===== config.mk =====
export PLATFORM = ihp-sg13g2
export DESIGN_NAME = rr_sel3_scheduler
export DESIGN_NICKNAME = d
export VERILOG_FILES = /design/src/rtl/rr_sel3_scheduler_pkg.sv /design/src/rtl/rr_sel3_scheduler_pick.sv /design/src/rtl/rr_sel3_scheduler.sv
export SDC_FILE = /design/constraint.sdc
export NUM_CORES = 1
export LEC_CHECK = 0
export BUFFER_PORTS_ARGS = -buffer_cell sg13g2_buf_4
export CORE_MARGIN = 17
export CORE_UTILIZATION = 45
export DETAILED_ROUTE_END_ITERATION = 12
export PLACE_DENSITY = 0.74
export SYNTH_ARGS = -nofsm -noshare
export SYNTH_HDL_FRONTEND = slang
export SYNTH_SLANG_ARGS = --single-unit

===== constraint.sdc =====
create_clock -name clk -period 3.33 [get_ports clk]
set_input_delay 0.1665 -clock clk [delete_from_list [all_inputs] [get_ports clk]]
set_output_delay 0.1665 -clock clk [all_outputs]
set_load 0.03 [all_outputs]

===== src/rtl/rr_sel3_scheduler_pkg.sv =====
// Shared encodings for the 3-source round-robin scheduler and its channel picker.
package rr_sel3_scheduler_pkg;

   localparam logic [1:0] SEL_I0 = 2'b00;
   localparam logic [1:0] SEL_I1 = 2'b01;
   localparam logic [1:0] SEL_I2 = 2'b10;

   localparam logic [0:0] ST_IDLE  = 1'b0;
   localparam logic [0:0] ST_GRANT = 1'b1;

   localparam int DWELL_DEFAULT = 4;
   localparam int CW_DEFAULT    = 8;

   // Next channel in the 0 -> 1 -> 2 -> 0 ring; an illegal 11 folds back to channel 0.
   function automatic logic [1:0] rr_inc3(input logic [1:0] c);
      return (c >= 2'd2) ? 2'd0 : c + 2'd1;
   endfunction

   function automatic logic [2:0] sel_onehot(input logic [1:0] s);
      logic [2:0] oh;
      oh = 3'b000;
      case (s)
         SEL_I0:  oh = 3'b001;
         SEL_I1:  oh = 3'b010;
         SEL_I2:  oh = 3'b100;
         default: oh = 3'b000;
      endcase
      return oh;
   endfunction

endpackage


===== src/rtl/rr_sel3_scheduler_pick.sv =====
// Combinational round-robin picker: scans last+1, last+2, last, optionally skipping one channel.
module rr_pick3
   import rr_sel3_scheduler_pkg::*;
(
   input  logic [2:0] req,
   input  logic [1:0] last,
   input  logic       exclude_en,
   input  logic [1:0] exclude,
   output logic [1:0] next,
   output logic       found
);

   logic [1:0] cand [3];
   logic [2:0] ok;

   always_comb begin
      cand[0] = rr_inc3(last);
      cand[1] = rr_inc3(cand[0]);
      cand[2] = (last > 2'd2) ? 2'd2 : last;
      for (int i = 0; i < 3; i++) begin
         ok[i] = req[cand[i]] && !(exclude_en && (cand[i] == exclude));
      end
   end

   always_comb begin
      next  = cand[2];
      found = 1'b0;
      if (ok[0]) begin
         next  = cand[0];
         found = 1'b1;
      end else if (ok[1]) begin
         next  = cand[1];
         found = 1'b1;
      end else if (ok[2]) begin
         next  = cand[2];
         found = 1'b1;
      end
   end

endmodule


===== src/rtl/rr_sel3_scheduler.sv =====
// Round-robin scheduler driving the select of a 3:1 mux, with a bounded dwell per grant.
// valid=1 means sel/gnt name the current grantee for that whole cycle; there is no ready,
// the grantee gives the slot back with done (only looked at while valid=1).
module rr_sel3_scheduler
   import rr_sel3_scheduler_pkg::*;
#(
   parameter int DWELL = DWELL_DEFAULT,
   parameter int CW    = CW_DEFAULT
) (
   input  logic          clk,
   input  logic          rst,
   input  logic          en,
   input  logic [2:0]    req,
   input  logic          done,
   output logic [1:0]    sel,
   output logic [2:0]    gnt,
   output logic          valid,
   output logic [0:0]    dbg_state,
   output logic [CW-1:0] dbg_count
);

   logic [0:0]    state_q, state_d;
   logic [1:0]    sel_q, sel_d;
   logic [1:0]    last_q, last_d;
   logic [CW-1:0] cnt_q, cnt_d;
   logic          valid_q, valid_d;
   logic [2:0]    gnt_q;

   logic          cur_req;
   logic          timeout;
   logic          rel;
   logic [1:0]    pick_next;
   logic          pick_found;

   always_comb begin
      case (sel_q)
         SEL_I0:  cur_req = req[0];
         SEL_I1:  cur_req = req[1];
         SEL_I2:  cur_req = req[2];
         default: cur_req = 1'b0;
      endcase
   end

   assign timeout = (cnt_q == CW'(DWELL - 1));
   assign rel     = !en || done || !cur_req || timeout;

   // In GRANT the picker skips the current owner so a hand-off never lands on it again.
   rr_pick3 u_pick (
      .req        (req),
      .last       (last_q),
      .exclude_en (state_q == ST_GRANT),
      .exclude    (sel_q),
      .next       (pick_next),
      .found      (pick_found)
   );

   always_comb begin
      state_d = state_q;
      sel_d   = sel_q;
      last_d  = last_q;
      cnt_d   = cnt_q;
      valid_d = valid_q;
      case (state_q)
         ST_IDLE: begin
            valid_d = 1'b0;
            if (en && pick_found) begin
               state_d = ST_GRANT;
               sel_d   = pick_next;
               last_d  = pick_next;
               cnt_d   = '0;
               valid_d = 1'b1;
            end
         end
         ST_GRANT: begin
            if (!rel) begin
               cnt_d = cnt_q + 1'b1;
            end else if (!en) begin
               state_d = ST_IDLE;
               valid_d = 1'b0;
            end else if (pick_found) begin
               sel_d   = pick_next;
               last_d  = pick_next;
               cnt_d   = '0;
               valid_d = 1'b1;
            end else if (timeout && !done && cur_req) begin
               // Sole requester hit the dwell limit: restart its dwell without a bubble.
               cnt_d   = '0;
               valid_d = 1'b1;
            end else begin
               state_d = ST_IDLE;
               valid_d = 1'b0;
            end
         end
         default: begin
            state_d = ST_IDLE;
            valid_d = 1'b0;
         end
      endcase
   end

   always_ff @(posedge clk or posedge rst) begin
      if (rst) begin
         state_q <= ST_IDLE;
         sel_q   <= SEL_I0;
         last_q  <= SEL_I2;
         cnt_q   <= '0;
         valid_q <= 1'b0;
         gnt_q   <= 3'b000;
      end else begin
         state_q <= state_d;
         sel_q   <= sel_d;
         last_q  <= last_d;
         cnt_q   <= cnt_d;
         valid_q <= valid_d;
         gnt_q   <= valid_d ? sel_onehot(sel_d) : 3'b000;
      end
   end

   assign sel       = sel_q;
   assign gnt       = gnt_q;
   assign valid     = valid_q;
   assign dbg_state = state_q;
   assign dbg_count = cnt_q;

endmodule


==> results of run 1 <==
per-stage QoR:
stage               setup slack (ns)  utilization, %  cells  instance area (um^2)  total power, mW
floorplan                       1.83               -    139                  2140            0.722
global placement                1.65            53.4    161                  2360            0.774
detailed placement              1.60            53.4    161                  2360            0.779
CTS                             1.59            54.8    169                  2420            0.857
global route                    1.41            54.8    169                  2420            0.913
finish                          1.58            54.8    169                  2420            0.856
cells by family after synthesis:
| family | count (synthesis) |
|---|---|
| simple gates | 61 |
| xor+xnor | 1 |
| mux | 7 |
| flops | 17 |
| compound gates | 37 |
| buf+inv | 16 |
registers in the layout, summed over array words and instances, names as in the netlist:
signal and count:
dbg_state 1, valid 1, last_q 2, dbg_count 8
gnt 3, sel 2
power breakdown:
part / total [mW] / internal [mW] / switching, mW
combinational: 0.402 / 0.179 / 0.223
clock: 0.0781 / 0.0324 / 0.0456
sequential: 0.375 / 0.348 / 0.0273
total: 0.856 / 0.559 / 0.296
final cells by class:
type                            count  area, um^2  area share (%)
Clock buffer                        5        45.4            1.88
Inverter                           10        54.4            2.25
Sequential cell                    17         833            34.5
Multi-Input combinational cell    106        1110            46.0
Timing Repair Buffer               28         356            14.7
Clock inverter                      3        16.3           0.676
how the worst max path moves through the flow:
stage          slack, ns  startpoint     end
5_1_grt             1.41   last_q[0]  gnt[0]
3_3_place_gp        1.65   last_q[0]  gnt[2]
4_1_cts             1.59   last_q[0]  gnt[0]
2_1_floorplan       1.83      sel[1]  gnt[2]
6_report            1.58   last_q[0]  gnt[0]
3_5_place_dp        1.60   last_q[0]  gnt[0]
worst max-delay path, cell delays in order, from the launching register on:
cell,delay [ns]
dfrbpq_1,0.27
buf_1,0.17
and2_2,0.16
a221oi_1,0.11
nand2b_1,0.17
a221oi_1,0.23
a21oi_2,0.14
buf_1,0.13
o21ai_1,0.13
nor3_1,0.11
cells in the final DEF (no fill, tap or decap), types with 3 or more instances in the layout:
| cell | count |
|---|---|
| and2_1 | 4 |
| inv_1 | 13 |
| nor2b_2 | 4 |
| a221oi_1 | 4 |
| buf_4 | 21 |
| nand3_1 | 8 |
| nor2b_1 | 7 |
| o21ai_1 | 15 |
| mux2_1 | 6 |
| or2_1 | 3 |
| nor3_1 | 8 |
| nor2_1 | 4 |
| dfrbpq_1 | 17 |
| a22oi_1 | 3 |
| nand2_1 | 10 |
| a21oi_1 | 5 |
| nand2b_1 | 6 |
| buf_1 | 7 |
| buf_2 | 5 |
| a21o_1 | 8 |
layer usage:
metal   vias up  routed length, um
Metal4        0                111
Metal5        -                  0
Metal2      448               2080
Metal3       25               1610
Metal1      560                  -
==> impl_metrics.py, run 1 <==
metrics = {
    "critical_path": {
        "ff2ff_path_depth": 9,
        "startpoint_type": "flip-flop",
        "path_class": "reg2reg",
        "worstPathRequired_ns": 3.39,
        "cp_max_fo": 6,
        "crit_path_end_kind": "flip-flop",
        "rr_startpoint": "last_q[0]",
        "r2r-end": "gnt[0]",
        "worstPathArrival_ns": 1.81,
        "r2r_slack_ns": 1.58,
    },
    "logic_synthesis": {
        "ys_seq_elements": 17,
        "syn_inst": 139,
        "ys_seq_area_share_pct": 38.8,
        "synth_cell_type_count": 31,
        "synth_comb_area_leader": "simple AND/OR/NAND/NOR gates",
        "synth-main-ff-cell": "dfrbpq_1",
        "yosysWarnings": 1,
        "synthMuxAreaShare_pct": 6.01,
        "yosysTopAreaCell": "dfrbpq_1",
        "synthXorXnorAreaFrac_pct": 0.677,
        "syn_area_um2": 2140,
        "yosys.area_share.simple_pct": 26.4,
        "yosys-top-cells-area": "dfrbpq_1 (39%), o21ai_1 (6.3%), mux2_1 (5.1%)",
        "yosysMostFrequentCell": "dfrbpq_1",
        "ys_top_cells_by_count": "dfrbpq_1 (17), o21ai_1 (15), inv_1 (10), nand2_1 (10)",
        "syn_nets": 146,
        "synth_compound_area_share_pct": 18.8,
        "synth_top_area_share_pct": 38.8,
        "syn_avg_cell_area_um2": 15.4,
    },
    "placement": {
        "gp_congestion": 0.473,
        "port_buffers": 21,
        "place_hpwl_um": 3080,
    },
    "clocking": {
        "clock_path_buffers": 2,
        "path_clk_slew_ns": 0.06,
        "cts-root-buf": "buf_2",
        "cts_tree": "done",
        "cts_setup_buffers": 0,
        "numCtsBuffers": 5,
        "cts_resized": 0,
        "clock_sinks": 17,
        "htree_levels": 2,
        "holdBufCountCts": 0,
        "clock_latency_ns": 0.19,
    },
    "floorplan": {
        "start_util_pct": 48.6,
        "core-area_um2": 4410,
        "dieWidth_um": 103,
        "num_rows": 17,
        "ioPinCount": 22,
        "tap_cells": 0,
        "floorplan.die_area_um2": 10600,
        "fp.dieH_um": 103,
    },
    "detailed_routing": {
        "drc_errors": 0,
        "vias": 1033,
        "first_iter_violations": 31,
        "postRouteAntennaNets": 0,
        "post_drt_via_cell_ratio": 6.11,
        "wl_um": 3810,
        "dr.pass1.iters": 4,
        "wl_per_cell_um": 22.5,
    },
    "grt": {
        "grt_first_pass_wirelength_um": 6360,
        "antenna_found_initial": 0,
        "gr-total-overflow": 0,
        "grt_busiest_layer": "Metal2",
        "grtUsagemetal2_pct": 14.0,
        "use_metal4_pct": 0.0915,
        "grt_usage_pct": 5.34,
        "grt_pass1_vias": 1089,
        "grt.metal3_usage_pct": 8.05,
        "grt_max_degree": 9,
    },
    "timing": {
        "setup_viol": 0,
        "drv_fanout": 0,
        "slew_headroom_pct": 87.3,
        "hold_slack_ns": 0.230,
        "setup_tns_ns": 0,
        "grt_setup_unrepaired": "no",
        "fin_skew_ns": 0.00442,
        "fmax_ghz": 0.571,
        "min_period_ns": 1.75,
        "worst_pin_slew_ns": 0.319,
        "final_max_slew_viol_count": 0,
        "fin_crit_sh_pct": 52.6,
        "finalHoldViolations": 0,
    },
    "layout": {
        "nNetsFinal": 175,
        "nFillCells": 248,
        "area_growth_pct": 12.7,
        "antennaDiodeCount": 0,
        "drive_gt1_share_pct": 20.7,
    },
    "outcome": {
        "status": "completed",
    },
    "run": {
        "maxCapViolations": 0,
    },
    "hold_path": {
        "min_to": "dbg_count[1]",
        "hold_path.class": "in2reg",
        "hold_depth": 4,
        "worstHoldStart": "en",
    },
    "power": {
        "peakVddDrop_v": 0.00282,
        "powerDensity_nw_per_um2": 354,
        "leakage_nw": 138,
    },
}
Note: power is estimated with default switching activity, not from simulation.
==> run 2, diff against run 1 <==
--- a/config.mk
+++ b/config.mk
@@ -5,11 +5,12 @@
 export SDC_FILE = /design/constraint.sdc
 export NUM_CORES = 1
 export LEC_CHECK = 0
+export ABC_AREA = 1
 export BUFFER_PORTS_ARGS = -buffer_cell sg13g2_buf_4
 export CORE_MARGIN = 17
 export CORE_UTILIZATION = 45
 export DETAILED_ROUTE_END_ITERATION = 12
-export PLACE_DENSITY = 0.74
+export PLACE_DENSITY = 0.75
 export SYNTH_ARGS = -nofsm -noshare
 export SYNTH_HDL_FRONTEND = slang
 export SYNTH_SLANG_ARGS = --single-unit
==> constraint.sdc (replaced) <==
create_clock -name clk -period 1.8 [get_ports clk]
set_input_delay 0.09 -clock clk [delete_from_list [all_inputs] [get_ports clk]]
set_output_delay 0.09 -clock clk [all_outputs]
set_load 0.03 [all_outputs]
==> impl_metrics.py, run 2 <==
metrics = {
    "layout": {
        "regArea_um2": 833,
        "nFillCells": 258,
        "area_growth_pct": 18.2,
        "final_cell_area_um2": 2400,
        "multi_input_area_um2": 1030,
        "antennaDiodeCount": 0,
        "final_common_cell": "nand2_1",
        "nNetsFinal": 195,
        "drive_gt1_share_pct": 20.6,
        "largest_reg_flops": 8,
        "mostFrequentLayoutCells": "nand2_1 (36), nor2_1 (21), buf_4 (21)",
        "final_cells": 189,
    },
    "detailed_routing": {
        "post_drt_via_cell_ratio": 5.68,
        "postRouteAntennaNets": 0,
        "wl_um": 3860,
        "vias": 1074,
        "first_iter_violations": 84,
        "drc_errors": 0,
        "wl_per_cell_um": 20.4,
        "dr.pass1.iters": 4,
    },
    "placement": {
        "gp_congestion": 0.476,
        "dp.cells": 181,
        "port_buffers": 21,
        "placed_area_um2": 2340,
        "place_hpwl_um": 3050,
    },
    "logic_synthesis": {
        "synth-main-ff-cell": "dfrbpq_1",
        "synth_cell_type_count": 20,
        "yosysMostFrequentCell": "nand2_1",
        "synth_top_area_share_pct": 41.0,
        "yosys-top-cells-area": "dfrbpq_1 (41%), nand2_1 (13%), nor2_1 (7.5%)",
        "syn_avg_cell_area_um2": 13.1,
        "ys_seq_area_share_pct": 41.0,
        "ys_top_cells_by_count": "nand2_1 (36), nor2_1 (21), dfrbpq_1 (17), inv_1 (17), nand3_1 (13)",
        "syn_inst": 155,
        "yosysWarnings": 1,
        "syn_area_um2": 2030,
        "yosysTopAreaCell": "dfrbpq_1",
        "ys_seq_elements": 17,
        "syn_nets": 162,
    },
    "critical_path": {
        "path_buf_inv": 3,
        "max_stage_delay_ns": 0.29,
        "worstPathRequired_ns": 1.87,
        "worst-path-stages": 12,
        "crit_top_cell": "nand2_2",
        "cp_max_fo": 8,
        "ff2ff_path_depth": 12,
        "startpoint_type": "flip-flop",
        "cp_top_family": "simple AND/OR/NAND/NOR gates",
        "worstPathArrival_ns": 1.64,
        "path_cells": "buf_1 -> nand2_2 -> a21oi_2 -> nand2_1 -> nand2_2 -> nand3_1 -> nand2_2 -> nand2_2 -> buf_1 -> inv_2 -> nand2_1 -> o21ai_1",
        "r2r_slack_ns": 0.23,
        "slowest_stage": "dfrbpq_1",
        "crit_path_end_kind": "flip-flop",
        "path_class": "reg2reg",
    },
    "timing": {
        "hold_slack_ns": 0.141,
        "worst_pin_slew_ns": 0.240,
        "fin_crit_sh_pct": 87.5,
        "finalHoldViolations": 0,
        "fmax_ghz": 0.635,
        "min_period_ns": 1.57,
        "grt_setup_unrepaired": "no",
        "setup_tns_ns": 0,
        "setup_viol": 0,
        "final_max_slew_viol_count": 0,
        "fin_skew_ns": 0.0134,
        "drv_fanout": 0,
        "slew_headroom_pct": 90.4,
    },
    "floorplan": {
        "start_util_pct": 47.4,
        "tap_cells": 0,
        "floorplan.die_area_um2": 10200,
        "dieWidth_um": 101,
        "num_rows": 17,
        "core-area_um2": 4290,
        "fp.dieH_um": 101,
        "ioPinCount": 22,
    },
    "clocking": {
        "clock_sinks": 17,
        "cts_setup_buffers": 0,
        "htree_levels": 2,
        "cts_resized": 0,
        "cts-root-buf": "buf_2",
        "clock_path_buffers": 2,
        "numCtsBuffers": 5,
        "cts_tree": "done",
        "holdBufCountCts": 0,
        "clock_latency_ns": 0.20,
        "path_clk_slew_ns": 0.07,
    },
    "grt": {
        "grt_max_degree": 9,
        "grt_pass1_vias": 1105,
        "antenna_found_initial": 0,
        "grt_usage_pct": 5.85,
        "gr-total-overflow": 0,
        "grt_first_pass_wirelength_um": 6580,
    },
    "power": {
        "leakage_nw": 127,
        "peakVddDrop_v": 0.00630,
        "power_mw": 1.67,
        "powerDensity_nw_per_um2": 696,
    },
    "outcome": {
        "status": "completed",
    },
    "run": {
        "maxCapViolations": 0,
    },
    "hold_path": {
        "hold_path.class": "in2async",
    },
}
-- run 2: cell count changes after synthesis, moves of 7 or more --
cell	delta
xnor2_1	+8
nor3_1	-7
inv_1	+7
nand2_2	+7
a21o_1	-8
nor2_1	+17
nand2_1	+26
-- run 2: where the power goes --
part / switching, mW / internal [mW]
clock network: 0.0954 / 0.0603
logic: 0.452 / 0.301
registers: 0.0920 / 0.670
total: 0.640 / 1.03
-- run 2: path summary, 6_finish.rpt --
kind	start	end
min in group clk	en	valid
setup reg to reg	last_q[1]	dbg_count[3]
max in group asynchronous	rst	dbg_count[1]
hold / removal	rst	dbg_state
hold reg to reg	dbg_count[1]	dbg_count[1]
setup / recovery	last_q[1]	dbg_count[3]
-- run 2: final cells by class --
class	count	share of cell area, %
multi-input combinational	116	43.0
sequential	17	34.7
timing repair buffer	28	14.8
inverter	20	4.91
clock buffer	5	1.89
clock inverter	3	0.680
-- run 2: logic make-up after synthesis --
family	Yosys count	synth area share, %
xor+xnor	10	7.15
compound gates	18	8.31
buf+inv	22	8.13
flops	17	41.0
simple gates	88	35.4
-- run 2: metrics by stage --
step	utilization [%]	setup WS (ns)
after CTS	56.0	0.248
final	56.0	0.225
after floorplan	-	0.540
after global placement	54.5	0.382
after global routing	56.0	0.0347
after detailed placement	54.5	0.296
-- run 2: per-layer routing --
metal	GRT usage [%]	share of wire, %	wire length (um)	vias to the layer above
Metal1	-	-	-	568
Metal2	15.6	54	2070	470
Metal3	8.71	42	1630	36
Metal4	0	4.0	153	0
Metal5	0	0	0	-
-- run 2: worst reg2reg max path: stages (launching register included) --
cell and delay, ns:
dfrbpq_1 0.29, buf_1 0.18, nand2_2 0.12, a21oi_2 0.08, nand2_1 0.08, nand2_2 0.06, nand3_1 0.17, nand2_2 0.08
nand2_2 0.09, buf_1 0.14, inv_2 0.05, nand2_1 0.05, o21ai_1 0.05
